### config.mk
export PLATFORM = asap7
export DESIGN_NAME = instr_fetch_unit_flat
export DESIGN_NICKNAME = d
export VERILOG_FILES = /design/src/rtl/instr_fetch_unit_pkg.sv /design/src/rtl/instr_fetch_unit_if.sv /design/src/rtl/instr_fetch_unit_pc_reg.sv /design/src/rtl/instr_fetch_unit.sv /design/src/flat_wrapper.sv
export SDC_FILE = /design/constraint.sdc
export NUM_CORES = 1
export LEC_CHECK = 0
export ABC_AREA = 0
export BUFFER_PORTS_ARGS = -buffer_cell BUFx4_ASAP7_75t_R
export CAP_MARGIN = 10
export CORE_AREA = 1.2 1.2 10.4 10.6
export CORNER = TC
export DETAILED_ROUTE_END_ITERATION = 8
export DIE_AREA = 0 0 11.6 11.8
export PLACE_DENSITY_LB_ADDON = 0.1
export SLEW_MARGIN = 25
export SYNTH_ARGS = -nofsm -noshare
export SYNTH_HDL_FRONTEND = slang
export SYNTH_SLANG_ARGS = --single-unit
export TNS_END_PERCENT = 50
### constraint.sdc
# times in ps, capacitances in fF
create_clock -name clk -period 520 [get_ports clk]
set_input_delay 78 -clock clk [delete_from_list [all_inputs] [get_ports clk]]
set_output_delay 78 -clock clk [all_outputs]
set_load 2 [all_outputs]
### src/rtl/instr_fetch_unit_pkg.sv
// Shared definitions for the fetch unit: Control state encodings, opcode field
// position, default PC step and the fetch FSM state type.
package instr_fetch_unit_pkg;

  localparam logic [3:0] S_IF       = 4'd0;
  localparam logic [3:0] S_ID       = 4'd1;
  localparam logic [3:0] S_MEM_ADR  = 4'd2;
  localparam logic [3:0] S_MEM_RD   = 4'd3;
  localparam logic [3:0] S_MEM_WB   = 4'd4;
  localparam logic [3:0] S_MEM_WR   = 4'd5;
  localparam logic [3:0] S_EXEC     = 4'd6;
  localparam logic [3:0] S_ALU_WB   = 4'd7;
  localparam logic [3:0] S_BRANCH3  = 4'd8;
  localparam logic [3:0] S_ADDI     = 4'd9;
  localparam logic [3:0] S_ADDI_WB  = 4'd10;
  localparam logic [3:0] S_JUMP3    = 4'd11;

  localparam int OPCODE_MSB  = 31;
  localparam int OPCODE_LSB  = 26;
  localparam int PC_STEP_DEF = 4;

  typedef enum logic [1:0] {
    F_IDLE = 2'd0,
    F_REQ  = 2'd1,
    F_DONE = 2'd2
  } fetch_fsm_t;

endpackage

### src/rtl/instr_fetch_unit_if.sv
// Instruction memory request/acknowledge bus between fetch unit and memory.
// Handshake: a fetch completes on any rising edge where imem_req && imem_ack;
// imem_addr is held stable while imem_req is high, ack may come in the same cycle.
interface instr_fetch_unit_if #(
  parameter int ADDR_W  = 16,
  parameter int INSTR_W = 32
);
  logic               imem_req;
  logic [ADDR_W-1:0]  imem_addr;
  logic [INSTR_W-1:0] imem_rdata;
  logic               imem_ack;

  modport master (output imem_req, output imem_addr, input imem_rdata, input imem_ack);
  modport slave  (input imem_req, input imem_addr, output imem_rdata, output imem_ack);
endinterface

### src/rtl/instr_fetch_unit_pc_reg.sv
// Program counter: increments on fetch completion, redirects take priority and
// are word aligned by clearing the two low bits.
module instr_fetch_unit_pc_reg #(
  parameter int              ADDR_W   = 16,
  parameter logic [ADDR_W-1:0] PC_RESET = '0,
  parameter int              PC_STEP  = 4
) (
  input  logic              clk,
  input  logic              reset,
  input  logic              inc,
  input  logic              redirect,
  input  logic [ADDR_W-1:0] target,
  output logic [ADDR_W-1:0] pc
);

  always_ff @(posedge clk or posedge reset) begin
    if (reset) begin
      pc <= PC_RESET;
    end else if (redirect) begin
      pc <= {target[ADDR_W-1:2], 2'b00};
    end else if (inc) begin
      pc <= pc + ADDR_W'(PC_STEP);
    end
  end

endmodule

### src/rtl/instr_fetch_unit.sv
// Fetch unit: runs the IDLE/REQ/DONE fetch FSM against instruction memory,
// holds the IR, stalls Control in IF and flags a sticky ack timeout.
module instr_fetch_unit
  import instr_fetch_unit_pkg::*;
#(
  parameter int                ADDR_W   = 16,
  parameter int                INSTR_W  = 32,
  parameter logic [ADDR_W-1:0] PC_RESET = '0,
  parameter int                PC_STEP  = PC_STEP_DEF,
  parameter int                TIMEOUT  = 15
) (
  input  logic                 clk,
  input  logic                 reset,
  input  logic [3:0]           state,
  instr_fetch_unit_if.master   imem,
  input  logic                 pc_write,
  input  logic                 pc_write_cond,
  input  logic                 zero,
  input  logic [ADDR_W-1:0]    pc_next,
  output logic [INSTR_W-1:0]   ir,
  output logic [5:0]           opcode,
  output logic [ADDR_W-1:0]    pc,
  output logic                 ir_valid,
  output logic                 fetch_stall,
  output logic                 fetch_error,
  output fetch_fsm_t           fsm_state
);

  localparam int CNT_W = $clog2(TIMEOUT + 1);
  localparam logic [CNT_W-1:0] T_MAX  = CNT_W'(TIMEOUT);
  localparam logic [CNT_W-1:0] T_LAST = CNT_W'(TIMEOUT - 1);

  fetch_fsm_t       fsm_q, fsm_d;
  logic [CNT_W-1:0] wait_cnt;
  logic             in_if;
  logic             fetch_done;

  assign in_if = (state == S_IF);
  // Request is gated by reset so an abandoned fetch drops the bus immediately.
  assign imem.imem_req  = !reset && ((fsm_q == F_REQ) || ((fsm_q == F_IDLE) && in_if));
  assign imem.imem_addr = pc;
  assign fetch_done     = imem.imem_req && imem.imem_ack;
  assign fetch_stall    = in_if && (fsm_q != F_DONE) && !fetch_done;
  assign opcode         = ir[INSTR_W-1 -: 6];
  assign fsm_state      = fsm_q;

  always_ff @(posedge clk or posedge reset) begin
    if (reset) begin
      fsm_q <= F_IDLE;
    end else begin
      fsm_q <= fsm_d;
    end
  end

  always_comb begin
    fsm_d = fsm_q;
    case (fsm_q)
      F_IDLE:  if (in_if) fsm_d = fetch_done ? F_DONE : F_REQ;
      F_REQ:   if (fetch_done) fsm_d = F_DONE;
      F_DONE:  if (!in_if) fsm_d = F_IDLE;
      default: fsm_d = F_IDLE;
    endcase
  end

  always_ff @(posedge clk or posedge reset) begin
    if (reset) begin
      ir          <= '0;
      ir_valid    <= 1'b0;
      wait_cnt    <= '0;
      fetch_error <= 1'b0;
    end else if (fetch_done) begin
      ir       <= imem.imem_rdata;
      ir_valid <= 1'b1;
      wait_cnt <= '0;
    end else if (fsm_q == F_REQ) begin
      // Counter saturates; the error stays set and the request stays up.
      if (wait_cnt != T_MAX) wait_cnt <= wait_cnt + 1'b1;
      if (wait_cnt >= T_LAST) fetch_error <= 1'b1;
    end
  end

  instr_fetch_unit_pc_reg #(
    .ADDR_W   (ADDR_W),
    .PC_RESET (PC_RESET),
    .PC_STEP  (PC_STEP)
  ) u_pc_reg (
    .clk      (clk),
    .reset    (reset),
    .inc      (fetch_done),
    .redirect (pc_write || (pc_write_cond && zero)),
    .target   (pc_next),
    .pc       (pc)
  );

endmodule

### src/flat_wrapper.sv
// flat-port wrapper written by rule: the top's interface ports become plain ports
module instr_fetch_unit_flat import instr_fetch_unit_pkg::*;
#(
  parameter int                ADDR_W   = 16,
  parameter int                INSTR_W  = 32,
  parameter logic [ADDR_W-1:0] PC_RESET = '0,
  parameter int                PC_STEP  = PC_STEP_DEF,
  parameter int                TIMEOUT  = 15
)
  (clk, reset, state, pc_write, pc_write_cond, zero, pc_next, ir, opcode, pc, ir_valid, fetch_stall, fetch_error, fsm_state, imem_imem_req, imem_imem_addr, imem_imem_rdata, imem_imem_ack);
  instr_fetch_unit_if #(.ADDR_W(ADDR_W), .INSTR_W(INSTR_W)) imem_i ();
  input  logic clk;
  input  logic reset;
  input  logic [3:0] state;
  input  logic pc_write;
  input  logic pc_write_cond;
  input  logic zero;
  input  logic [ADDR_W-1:0] pc_next;
  output logic [INSTR_W-1:0] ir;
  output logic [5:0] opcode;
  output logic [ADDR_W-1:0] pc;
  output logic ir_valid;
  output logic fetch_stall;
  output logic fetch_error;
  output fetch_fsm_t fsm_state;
  output wire logic [$bits(imem_i.imem_req)-1:0] imem_imem_req;
  output wire logic [$bits(imem_i.imem_addr)-1:0] imem_imem_addr;
  input wire logic [$bits(imem_i.imem_rdata)-1:0] imem_imem_rdata;
  input wire logic [$bits(imem_i.imem_ack)-1:0] imem_imem_ack;
  assign imem_imem_req = imem_i.imem_req;
  assign imem_imem_addr = imem_i.imem_addr;
  assign imem_i.imem_rdata = imem_imem_rdata;
  assign imem_i.imem_ack = imem_imem_ack;
  instr_fetch_unit #(.ADDR_W(ADDR_W), .INSTR_W(INSTR_W), .PC_RESET(PC_RESET), .PC_STEP(PC_STEP), .TIMEOUT(TIMEOUT)) u_core (.clk(clk), .reset(reset), .state(state), .imem(imem_i), .pc_write(pc_write), .pc_write_cond(pc_write_cond), .zero(zero), .pc_next(pc_next), .ir(ir), .opcode(opcode), .pc(pc), .ir_valid(ir_valid), .fetch_stall(fetch_stall), .fetch_error(fetch_error), .fsm_state(fsm_state));
endmodule
# Word level (Yosys, flattened, before mapping)
# Index checks and enable logic that the tools add are counted.
dict set report op_classes {
  n_bitwise 1
  n_mux 10
  order_cmp 1
  n_eq_ne 7
  addsub 2
  reduce_logical 18
}
# cell count
set op_table {}
lappend op_table {{two-way mux 16 bit} 2}
lappend op_table {{adder 16 x 3 -> 16 bit, second input constant} 1}
lappend op_table {{two-way mux 4 bit} 3}
lappend op_table {{two-way mux 2 bit} 4}
lappend op_table {{logical AND 1 bit} 6}
lappend op_table {{one-hot mux 2 bit (3 select lines)} 1}
lappend op_table {{AND reduction 3 bit} 2}
lappend op_table {{nonzero test 2 bit} 3}
lappend op_table {{adder 4 x 1 -> 4 bit, second input constant} 1}
lappend op_table {{>= comparator 4 bit, second input constant} 1}
lappend op_table {{logical NOT 4 bit} 1}
lappend op_table {{inequality test 2 x 1 -> 1 bit, second input constant} 2}
lappend op_table {{inequality test 2 bit, second input constant} 2}
lappend op_table {{inequality test 4 bit, second input constant} 1}
lappend op_table {{== test 2 x 1 -> 1 bit, second input constant} 1}
lappend op_table {{== test 2 bit, second input constant} 1}
lappend op_table {{logical NOT 1 bit} 2}
lappend op_table {{logical NOT 2 bit} 1}
lappend op_table {{logical OR 1 bit} 2}
lappend op_table {{AND reduction 2 bit} 1}
lappend op_table {{inverter 1 bit} 1}
dict set report totals {
  word_cells 45
  in_bits 58
  out_inout_bits 76
  ff_bits 56
}

# Longest topological paths before layout
# Gate-level depths: netlist of the first run.
dict set report depth {
  depth_word 8
  depth_mapped 6
  ltp_nobuf 5
}

# By module
# Synthesis of the first run repeated with hierarchy kept, for this count alone.
dict set report unflattened {
  cells_unflattened 388
  hier_area_um2 57.110
}
# mod instances cells_each area_per_inst_um2
set modules_own_cells {}
lappend modules_own_cells {instr_fetch_unit 1 296 44.527}
lappend modules_own_cells {instr_fetch_unit_pc_reg 1 92 12.583}

# Least setup slack after synthesis of the first run
# No wires, ideal clock.
dict set report synth_timing {
  path_type {input -> output}
  from {input port reset}
  to {output port fetch_stall}
  path_stages 5
  n_path_buf 1
  setup_slack_ps 66.8
  t_required_ps 442.0
  t_arrival_ps 375.2
  cell_sequence {INVx1 NAND2x1 BUFx2 OR2x2 AND3x1}
}
dict set report synth_between {
  elab_chain_len 5
}
# item line
set synth_rtl {}
lappend synth_rtl {{from (decl)} flat_wrapper.sv:13} ;# input logic reset;
lappend synth_rtl {{logical NOT 1 bit} instr_fetch_unit.sv:40} ;# assign imem.imem_req = !reset && ((fsm_q == F_REQ) || ((fsm_q == F_IDLE) && in_if));
lappend synth_rtl {{logical AND 1 bit} instr_fetch_unit.sv:40}
lappend synth_rtl {{logical AND 1 bit} instr_fetch_unit.sv:42} ;# assign fetch_done = imem.imem_req && imem.imem_ack;
lappend synth_rtl {{logical NOT 1 bit} instr_fetch_unit.sv:43} ;# assign fetch_stall = in_if && (fsm_q != F_DONE) && !fetch_done;
lappend synth_rtl {{logical AND 1 bit} instr_fetch_unit.sv:43}
lappend synth_rtl {{to (decl)} flat_wrapper.sv:23} ;# output logic fetch_stall;
# No other way between the ends.

# Worst setup path in the final report of the first run
dict set report layout_timing {
  from {register u_core.fsm_q[1] (netlist: u_core.fsm_state[1])}
  to {output port fetch_stall}
}
dict set report layout_between {
  elab_chain_len 7
  word_cells_on_any_way 10
}
# item line
set layout_rtl {}
lappend layout_rtl {{from (decl)} instr_fetch_unit.sv:33} ;# fetch_fsm_t fsm_q, fsm_d;
lappend layout_rtl {{from (signal assigned)} instr_fetch_unit.sv:51} ;# fsm_q <= fsm_d;
lappend layout_rtl {{logical NOT 2 bit} instr_fetch_unit.sv:40}
lappend layout_rtl {{logical AND 1 bit} instr_fetch_unit.sv:40}
lappend layout_rtl {{logical OR 1 bit} instr_fetch_unit.sv:40}
lappend layout_rtl {{logical AND 1 bit} instr_fetch_unit.sv:40}
lappend layout_rtl {{logical AND 1 bit} instr_fetch_unit.sv:42}
lappend layout_rtl {{logical NOT 1 bit} instr_fetch_unit.sv:43}
lappend layout_rtl {{logical AND 1 bit *} instr_fetch_unit.sv:43}
# Every way passes the cells marked *; elsewhere a longest branch is shown, timed or not.

==> impl_metrics.ini, run 1 <==
[routing]
firstDrtPassIters = 3
routed_wire_per_std_cell_um = 1.732
route.antenna.remaining_nets = 0
totalWireLength_um = 906
vias = 3118
drt_iter0_markers = 116
drt_drc_violations_left = 0
route.layer.m2.wl_um = 321
via_per_inst = 5.962
wl_m4_um = 100
route.m3.wl_um = 401

[synth]
area_of_the_mapped_netlist_sq_um = 41.26
yosysWarningCount = 1
synth_area_per_cell_sq_um = 0.1375
yosysSeqAreaShare = 0.4961
synthDistinctLibCells = 27
netlist.area_leader.share = 0.4961
post_synth_main_area_contributors = DFFASRHQNx1_ASAP7_75t_R, OR3x1_ASAP7_75t_R, OA21x2_ASAP7_75t_R
syn-instance-count = 300
synth_area_leader_cell = DFFASRHQNx1_ASAP7_75t_R
yosys_register_bits = 54

[critical_path]
setup.worst_path.start_class = register
timing.setup.critical_path_class = register to output pin
worst_path_required_ps = 442
setup.reg_to_reg.worst_slack_ps = 157
critPathArrivalTime_ps = 336
timing.critical_path.fanout_max = 33
cp-end-kind = output pin

[sta]
worst_pin_slew_ps = 166.5
report.final.hold_viol_count = 0
final_cycle_share = 0.7960
grt_setup_unrepaired = no
drv_slew = 0
setup_viol_count_final = 0
post-route-min-period_ps = 413.9
slew_headroom = 0.4797
fin_worst_skew_ps = 6.700
setup_total_negative_slack_ps = 0
max_freq_ghz = 2.416

[cells_and_area]
num_antenna_cells = 0
area_growth_syn_to_layout_pct = 37.70
layout.cells.non_filler = 523
design.final.nets = 512
final.fill_count = 490
post_route_cells_drive_above_1_share = 0.4330

[status]
status = finished clean

[clocking]
ctsResizeCount = 0
cts.repair_timing.setup_buffer_count = 0
clk_pin_slew_worst_paths_ps = 49
tritoncts.num_buffers = 5
numClockSinks = 54
root_buffer = BUFx2_ASAP7_75t_R
worst_skew_pair.late_latency_ps = 59
cts_hold_buffers = 0
cts_htree_levels = 2
cts_tree = built
clock_tree.buffer_depth = 2

[place]
port_buffers = 127
placed_instance_count = 515
gpl.final_weighted_congestion = 0.5086
dp_hpwl_um = 681.8

[grt]
maximum_number_of_pins_on_one_net_before_global_route_repair = 55
grtUsageTotal = 0.08133
grt_pass1_vias = 3005
global_route.overflow_total = 0
global_route_wire_length_before_repair_um = 1446

[min_path]
hold_path_class = input pin to register

[floorplan]
floorplan.initialDensity = 0.4925
dieArea_sq_um = 136.9
placeableCoreArea_sq_um = 83.78
fp.dieW_um = 11.60
top_level_port_count = 134
standard_cell_rows = 34
die-height_um = 11.80

[power_and_ir_drop]
power_density_nw_per_um2 = 9257
p_leak_nw = 42.20
power.ir.vdd_worst_v = 0.002657

[run]
maxCapViolations = 0
registers in the layout (all words and copies together), names as in the netlist:
name,count
u_core.ir_valid,1
u_core.u_pc_reg.pc,14
u_core.ir,32
u_core.wait_cnt,4
u_core.fsm_state,2
u_core.fetch_error,1
synthesized netlist by cell type:
cell                      n
OA211x2_ASAP7_75t_R       1
BUFx3_ASAP7_75t_R         1
NOR2x2_ASAP7_75t_R        1
AND4x1_ASAP7_75t_R        1
AO21x1_ASAP7_75t_R       13
NAND2x1_ASAP7_75t_R       6
OR3x1_ASAP7_75t_R        42
TIELOx1_ASAP7_75t_R       1
DFFASRHQNx1_ASAP7_75t_R  54
XOR2x2_ASAP7_75t_R        1
AND3x1_ASAP7_75t_R        2
OR5x1_ASAP7_75t_R         3
OAI21x1_ASAP7_75t_R       2
OA21x2_ASAP7_75t_R       32
AO21x2_ASAP7_75t_R        2
OR4x1_ASAP7_75t_R        10
XNOR2x2_ASAP7_75t_R       3
OR2x2_ASAP7_75t_R         3
AND2x2_ASAP7_75t_R       15
INVx1_ASAP7_75t_R        53
BUFx6f_ASAP7_75t_R        1
BUFx2_ASAP7_75t_R        37
AO22x1_ASAP7_75t_R        1
AOI21x1_ASAP7_75t_R       2
NOR2x1_ASAP7_75t_R        2
XNOR2x1_ASAP7_75t_R      10
TIEHIx1_ASAP7_75t_R       1
metal layers:
metal,vias up,share of wire,GRT usage
M1,1167,-,-
M2,1647,0.35,0.1820
M3,228,0.44,0.1494
M4,76,0.11,0.03009
M5,0,0.092,0.04226
M6,0,0,0
M7,-,0,0
kinds of logic (layout without fill, tap and decap cells):
| group | Yosys count | after routing | share of synthesized area |
|---|---|---|---|
| flops | 54 | 54 | 0.4961 |
| buf+inv | 92 | 191 | 0.1272 |
| compound gates | 53 | 53 | 0.1290 |
| simple gates | 85 | 85 | 0.1876 |
| xor+xnor | 14 | 14 | 0.05795 |
| other cells | 2 | 58 | 0.002120 |
metrics by stage:
step | total power [mW] | worst slack [ps] | hold slack [ps] | util | instance area, sq um
global placement | 0.4673 | 120.3 | 56.22 | 0.6685 | 56.00
finish | 0.5259 | 106.1 | 38.90 | 0.6782 | 56.82
global route | 0.5458 | 91.21 | 34.13 | 0.6782 | 56.82
detailed placement | 0.4694 | 118.8 | 55.53 | 0.6685 | 56.00
CTS | 0.5301 | 99.11 | 37.64 | 0.6782 | 56.82
floorplan | 0.3708 | 66.82 | 53.90 | - | 43.71
power by group:
part,total (mW),internal [mW],switching [mW]
clock,0.0631,0.0241,0.0390
sequential,0.198,0.180,0.0181
combinational,0.265,0.145,0.120
path summary, 6_finish.rpt:
kind	endpoint	cells after the start	from
setup / recovery	fetch_stall	5	u_core.fsm_state[1]
hold / removal	u_core.u_pc_reg.pc[7]	2	pc_next[7]
setup reg to reg	u_core.u_pc_reg.pc[2]	5	u_core.fsm_state[1]
hold reg to reg	u_core.ir_valid	1	u_core.ir_valid
max in group asynchronous	u_core.ir[17]	3	reset
min in group asynchronous	u_core.u_pc_reg.pc[15]	3	reset
cells in the final DEF, fill, tap and decap left out:
cell	instances
BUFx4_ASAP7_75t_R	127
DFFASRHQNx1_ASAP7_75t_R	54
TIEHIx1_ASAP7_75t_R	54
INVx1_ASAP7_75t_R	52
OR3x1_ASAP7_75t_R	42
OA21x2_ASAP7_75t_R	32
AND2x2_ASAP7_75t_R	15
AO21x1_ASAP7_75t_R	13
OR4x1_ASAP7_75t_R	10
XNOR2x1_ASAP7_75t_R	10
NAND2x1_ASAP7_75t_R	6
BUFx2_ASAP7_75t_R	5
TIELOx1_ASAP7_75t_R	4
OR5x1_ASAP7_75t_R	3
OR2x2_ASAP7_75t_R	3
XNOR2x2_ASAP7_75t_R	3
BUFx3_ASAP7_75t_R	3
AOI21x1_ASAP7_75t_R	2
AO21x2_ASAP7_75t_R	2
AND3x1_ASAP7_75t_R	2
NOR2x1_ASAP7_75t_R	2
OAI21x1_ASAP7_75t_R	2
BUFx8_ASAP7_75t_R	2
INVx2_ASAP7_75t_R	1
NOR2x2_ASAP7_75t_R	1
XOR2x2_ASAP7_75t_R	1
OA211x2_ASAP7_75t_R	1
AND4x1_ASAP7_75t_R	1
AO22x1_ASAP7_75t_R	1
INVx5_ASAP7_75t_R	1
worst max-delay path: stages (launching register included):
cell and delay (ps):
DFFASRHQNx1_ASAP7_75t_R 77, INVx1_ASAP7_75t_R 27, AO21x2_ASAP7_75t_R 65, OR2x2_ASAP7_75t_R 51, AND3x1_ASAP7_75t_R 28, BUFx4_ASAP7_75t_R 26
layout make-up:
type,count,area [sq um],area share
Clock buffer,7,0.7144,0.01257
Inverter,53,2.333,0.04106
Timing Repair Buffer,130,13.22,0.2327
Clock inverter,1,0.1021,0.001796
Multi-Input combinational cell,152,15.45,0.2720
Tie cell,58,2.537,0.04465
Tap cell,68,1.983,0.03490
Sequential cell,54,20.47,0.3603
Note: power is estimated with default switching activity, not from simulation.
==> run 2, diff against run 1 <==
Settings changed: CORE_AREA 1.2 1.2 10.4 10.6 to 1.2 1.2 10.9 11.1, DIE_AREA 0 0 11.6 11.8 to 0 0 12.1 12.3.
Clock period 520 ps to 370 ps, I/O delays scaled along.
==> impl_metrics.ini, run 2 (same netlist as run 1, synthesis figures left out) <==
[status]
status = finished clean

[clocking]
root_buffer = BUFx2_ASAP7_75t_R
clk_pin_slew_worst_paths_ps = 50
clock_tree.buffer_depth = 2
tritoncts.num_buffers = 5
cts_tree = built
cts.repair_timing.setup_buffer_count = 0
worst_skew_pair.late_latency_ps = 59
cts_htree_levels = 2
numClockSinks = 54
cts_hold_buffers = 0

[sta]
timing.final.ws_setup_ps = 14.56
max_freq_ghz = 2.813
post-route-min-period_ps = 355.4
worst_pin_slew_ps = 160.1
drv_slew = 0
setup_total_negative_slack_ps = 0
grt_setup_unrepaired = no
setup_viol_count_final = 0
final_cycle_share = 0.9606
slew_headroom = 0.4997
report.final.hold_viol_count = 0
fin_worst_skew_ps = 6.428

[cells_and_area]
design.final.nets = 516
area_growth_syn_to_layout_pct = 38.91
post_route_cells_drive_above_1_share = 0.4379
layout.cells.non_filler = 531
regMostFlops = u_core.ir
largest_registers = u_core.ir: 32 flops, u_core.u_pc_reg.pc: 14 flops, u_core.wait_cnt: 4 flops
largest_reg_flops = 32
layout_commonest_cell = BUFx4_ASAP7_75t_R
commonest_non_fill_non_tap_cells_in_the_layout = BUFx4_ASAP7_75t_R, DFFASRHQNx1_ASAP7_75t_R, TIEHIx1_ASAP7_75t_R
num_antenna_cells = 0

[floorplan]
top_level_port_count = 134
standard_cell_rows = 36
die-height_um = 12.30
placeableCoreArea_sq_um = 93.43
floorplan.initialDensity = 0.4416
fp.dieW_um = 12.10
dieArea_sq_um = 148.8

[place]
place_worst_setup_slack_ps = 41.09
placed_instance_count = 523
gpl.final_weighted_congestion = 0.5054
port_buffers = 127
dp_hpwl_um = 689.9

[routing]
vias = 3091
route.antenna.remaining_nets = 0
totalWireLength_um = 913
firstDrtPassIters = 3
drt_iter0_markers = 58
routed_wire_per_std_cell_um = 1.719
via_per_inst = 5.821
drt_drc_violations_left = 0

[critical_path]
cp-end-kind = output pin
setup.reg_to_reg.worst_slack_ps = 77
reg2reg_depth = 6
r2r_end = u_core.u_pc_reg.pc[10]
timing.rr.start = u_core.fsm_state[1]
critPathArrivalTime_ps = 300
setup.worst_path.start_class = register
timing.critical_path.fanout_max = 11
timing.setup.critical_path_class = register to output pin
worst_path_required_ps = 315

[min_path]
hold_path_class = input pin to register
min_delay_worst_endpoint = u_core.u_pc_reg.pc[7]
hold_depth = 2
holdCritStartpoint = pc_next[7]

[power_and_ir_drop]
pwr-share-comb = 0.508
power_density_nw_per_um2 = 12910
net-switching-power_uw = 251.0
sequentialPowerShare = 0.377
p_leak_nw = 42.90
power.share.switching = 0.3394
p_clk_frac = 0.115
power.internal_uw = 488.6
power.ir.vdd_worst_v = 0.003885

[run]
maxCapViolations = 0

[grt]
maximum_number_of_pins_on_one_net_before_global_route_repair = 55
global_route_wire_length_before_repair_um = 1439
grtUsageTotal = 0.07378
grt_pass1_vias = 2876
global_route.overflow_total = 0
## run 2: changes by cell type in the layout (fill, tap and decap cells not counted)
cell and delta:
BUFx3_ASAP7_75t_R +2, BUFx8_ASAP7_75t_R -2, BUFx10_ASAP7_75t_R +1, BUFx4f_ASAP7_75t_R +1, BUFx6f_ASAP7_75t_R +1, INVx3_ASAP7_75t_R +1, INVx5_ASAP7_75t_R -1, INVx6_ASAP7_75t_R +1
## run 2: repair_timing
action	4_1_cts	5_1_grt
resized for setup	0	1
endpoints found under the setup margin	0	1
endpoints found under the hold margin	0	0
## run 2: per-layer routing
layer / vias up / routed length, um / track usage
M4: 76 / 83 / 0.02754
M5: 0 / 72 / 0.03332
M3: 198 / 400 / 0.1329
M1: 1176 / - / -
M6: 0 / 0 / 0
M2: 1641 / 357 / 0.1717
M7: - / 0 / 0
## run 2: cell type report
class / instances / area (sq um)
Timing Repair Buffer: 134 / 13.66
Clock buffer: 6 / 0.5686
Tie cell: 58 / 2.537
Clock inverter: 2 / 0.1895
Sequential cell: 54 / 20.47
Inverter: 53 / 2.333
Fill cell: 526 / 36.11
Multi-Input combinational cell: 152 / 15.45
Tap cell: 72 / 2.100
## run 2: worst max-delay path by stage
stage,from,endpoint
final,u_core.fsm_state[1],fetch_stall
after CTS,u_core.fsm_state[1],imem_imem_req
after global placement,state[1],imem_imem_req
after global routing,u_core.fsm_state[1],fetch_stall
after floorplan,reset,fetch_stall
after detailed placement,state[1],imem_imem_req
## run 2: per-stage QoR
step	hold slack [ps]	utilization	instance area [sq um]	total power, mW
finish	16.77	0.6135	57.31	0.7396
floorplan	53.90	-	43.73	0.5209
global route	10.93	0.6135	57.31	0.7681
global placement	56.24	0.6050	56.53	0.6610
CTS	13.71	0.6131	57.28	0.7462
detailed placement	56.25	0.6050	56.53	0.6630
## run 2: power by group through the flow
stage                     registers [mW]  clock network [mW]  logic (mW)
after floorplan                    0.282                   0       0.238
after global placement             0.284                   0       0.377
after detailed placement           0.285                   0       0.378
after CTS                          0.279              0.0882       0.379
after global routing               0.282              0.0926       0.394
final                              0.279              0.0850       0.376
## run 2: critical path, stage by stage (launching register included)
cell and delay, ps:
DFFASRHQNx1_ASAP7_75t_R 77, INVx1_ASAP7_75t_R 27, AO21x2_ASAP7_75t_R 41, OR2x2_ASAP7_75t_R 38, AND3x1_ASAP7_75t_R 29, BUFx4_ASAP7_75t_R 26
==> run 3, diff against run 2 <==
Settings changed: ABC_AREA 0 to 1, CORE_AREA 1.2 1.2 10.9 11.1 to 1.2 1.2 11.2 11.4, DIE_AREA 0 0 12.1 12.3 to 0 0 12.4 12.6.
==> impl_metrics.ini, run 3 <==
[status]
status = finished clean

[clocking]
root_buffer = BUFx2_ASAP7_75t_R
numClockSinks = 54
cts_tree = built
ctsResizeCount = 0
clock_tree.buffer_depth = 2
cts_hold_buffers = 0
clk_pin_slew_worst_paths_ps = 46
worst_skew_pair.late_latency_ps = 58
tritoncts.num_buffers = 5
cts.repair_timing.setup_buffer_count = 0
cts_htree_levels = 2

[cells_and_area]
fin_area_sq_um = 59.54
commonest_non_fill_non_tap_cells_in_the_layout = BUFx4_ASAP7_75t_R, INVx1_ASAP7_75t_R, DFFASRHQNx1_ASAP7_75t_R, TIEHIx1_ASAP7_75t_R, AND3x1_ASAP7_75t_R
largest_registers = u_core.ir: 32 flops, u_core.u_pc_reg.pc: 14 flops, u_core.wait_cnt: 4 flops
regMostFlops = u_core.ir
area_growth_syn_to_layout_pct = 34.52
design.final.nets = 551
largest_reg_flops = 32
post_route_cells_drive_above_1_share = 0.3590
layout_commonest_cell = BUFx4_ASAP7_75t_R
num_antenna_cells = 0

[floorplan]
floorplan.initialDensity = 0.4459
die-height_um = 12.60
top_level_port_count = 134
dieArea_sq_um = 156.2
placeableCoreArea_sq_um = 99.26
standard_cell_rows = 37
fp.dieW_um = 12.40

[synth]
area_of_the_mapped_netlist_sq_um = 44.27
yosysWarningCount = 1
synthFlopType = DFFASRHQNx1_ASAP7_75t_R
yosysMostFrequentCell = INVx1_ASAP7_75t_R
synth_commonest_cells = INVx1_ASAP7_75t_R, DFFASRHQNx1_ASAP7_75t_R, AND3x1_ASAP7_75t_R, AO21x1_ASAP7_75t_R, BUFx2_ASAP7_75t_R
netlist.area_leader.share = 0.4625
post_synth_main_area_contributors = DFFASRHQNx1_ASAP7_75t_R, AND3x1_ASAP7_75t_R, AO21x1_ASAP7_75t_R
synth_area_leader_cell = DFFASRHQNx1_ASAP7_75t_R
synthArstFlopShare = 1.000
yosysSeqAreaShare = 0.4625
yosys_register_bits = 54
synth_area_per_cell_sq_um = 0.1314
synthDistinctLibCells = 29
syn-instance-count = 337

[run]
maxCapViolations = 0

[place]
port_buffers = 127
dp_hpwl_um = 738.7
placed_area_sq_um = 59.03
gpl.final_weighted_congestion = 0.5441

[routing]
vias = 3349
route.layer.m2.wl_um = 333
route.m3.wl_um = 447
firstDrtPassIters = 3
top_signal_layer_used = M5
via_per_inst = 5.907
routed_wire_per_std_cell_um = 1.714
wl_m4_um = 119
totalWireLength_um = 972
route.antenna.remaining_nets = 0
drt_drc_violations_left = 0
drt_iter0_markers = 111

[power_and_ir_drop]
power.share.switching = 0.3565
pwr-share-comb = 0.523
p_clk_frac = 0.098
sequentialPowerShare = 0.379
p_leak_nw = 42.80
net-switching-power_uw = 255.4
power.internal_uw = 460.9
power.ir.vdd_worst_v = 0.004435
power_density_nw_per_um2 = 12030

[critical_path]
crit_path_top_delay_cell = DFFASRHQNx1_ASAP7_75t_R
timing.rr.start = u_core.fsm_state[1]
crit_path_start = u_core.fsm_state[1]
cp-end-kind = output pin
setup.worst_path.start_class = register
cp_slowest_stage_delay_ps = 80
worst_path_required_ps = 315
path_cells = NAND2x1, AOI21x1, NAND2x2, OA211x2, BUFx4
timing.setup.critical_path_class = register to output pin
timing.critical_path.fanout_max = 16
critPathArrivalTime_ps = 293

[sta]
max_freq_ghz = 2.872
slew_headroom = 0.4775
report.final.hold_viol_count = 0
final_cycle_share = 0.9410
worst_pin_slew_ps = 167.2
fin_worst_skew_ps = 5.823
grt_setup_unrepaired = no
setup_total_negative_slack_ps = 0
drv_slew = 0
setup_viol_count_final = 0
post-route-min-period_ps = 348.2

[grt]
maximum_number_of_pins_on_one_net_before_global_route_repair = 55
global_route_wire_length_before_repair_um = 1562
grt_pass1_vias = 3252
global_route.overflow_total = 0
grtUsageTotal = 0.07604

[min_path]
holdCritStartpoint = pc_next[8]
hold_path_class = input pin to register
run 3: cell count changes after synthesis, moves of 13 or more:
cell / change
OAI21x1_ASAP7_75t_R: +13
AO21x1_ASAP7_75t_R: +20
NAND2x1_ASAP7_75t_R: +16
OA21x2_ASAP7_75t_R: -27
AND3x1_ASAP7_75t_R: +35
OR3x1_ASAP7_75t_R: -42
run 3: path summary, 6_finish.rpt:
check | depth (start not counted) | slack [ps] | end
max | 5 | 22 | fetch_stall
max reg2reg | 5 | 95 | u_core.ir[27]
min reg2reg | 1 | 55 | u_core.ir_valid
min | 3 | 16 | u_core.u_pc_reg.pc[8]
max in group asynchronous | 3 | 279 | u_core.ir[19]
min in group asynchronous | 3 | 51 | u_core.fsm_state[0]
run 3: worst max-delay path: cells and delay by family (launching register included):
| kind | cells | cell delay (ps) |
|---|---|---|
| AOI/OAI and AO/OA | 2 | 75 |
| and+or+nand+nor | 2 | 50 |
| DFF | 1 | 80 |
| buffers and inverters | 1 | 28 |
run 3: cell families after synthesis:
family                    count (synthesis)  synth area share
other                                     2          0.001976
buffers and inverters                   108            0.1433
xor gates and xnor gates                  4           0.01449
DFF                                      54            0.4625
and+or+nand+nor                          90            0.1937
AOI/OAI and AO/OA                        79            0.1841
run 3: layer usage:
metal	vias up	GRT usage
M7	-	0
M6	0	0
M5	0	0.03598
M4	80	0.03277
M3	231	0.1444
M2	1753	0.1629
M1	1285	-
run 3: power by group through the flow:
stage	registers [mW]	clock network, mW	logic (mW)
2_1_floorplan	0.275	0	0.236
3_3_place_gp	0.277	0	0.375
3_5_place_dp	0.278	0	0.377
4_1_cts	0.272	0.0721	0.378
5_1_grt	0.275	0.0765	0.393
6_report	0.271	0.0700	0.375
run 3: layout make-up:
type	instances	area [sq um]
Fill cell	583	39.72
Multi-Input combinational cell	173	17.36
Timing Repair Buffer	132	13.40
Sequential cell	54	20.47
Tap cell	74	2.158
Tie cell	58	2.537
Inverter	69	3.106
Clock buffer	7	0.5103
run 3: metrics by stage:
stage          instances  total power, mW  hold WS [ps]  utilization  worst slack, ps
6_report             567           0.7163         16.03       0.5999            21.84
5_1_grt              567           0.7446         11.19       0.5999            5.785
4_1_cts              567           0.7223         13.70       0.5999            18.75
3_5_place_dp         560           0.6547         56.08       0.5947            71.76
3_3_place_gp         560           0.6524         55.54       0.5947            71.63
2_1_floorplan        393           0.5108         53.90            -            47.59
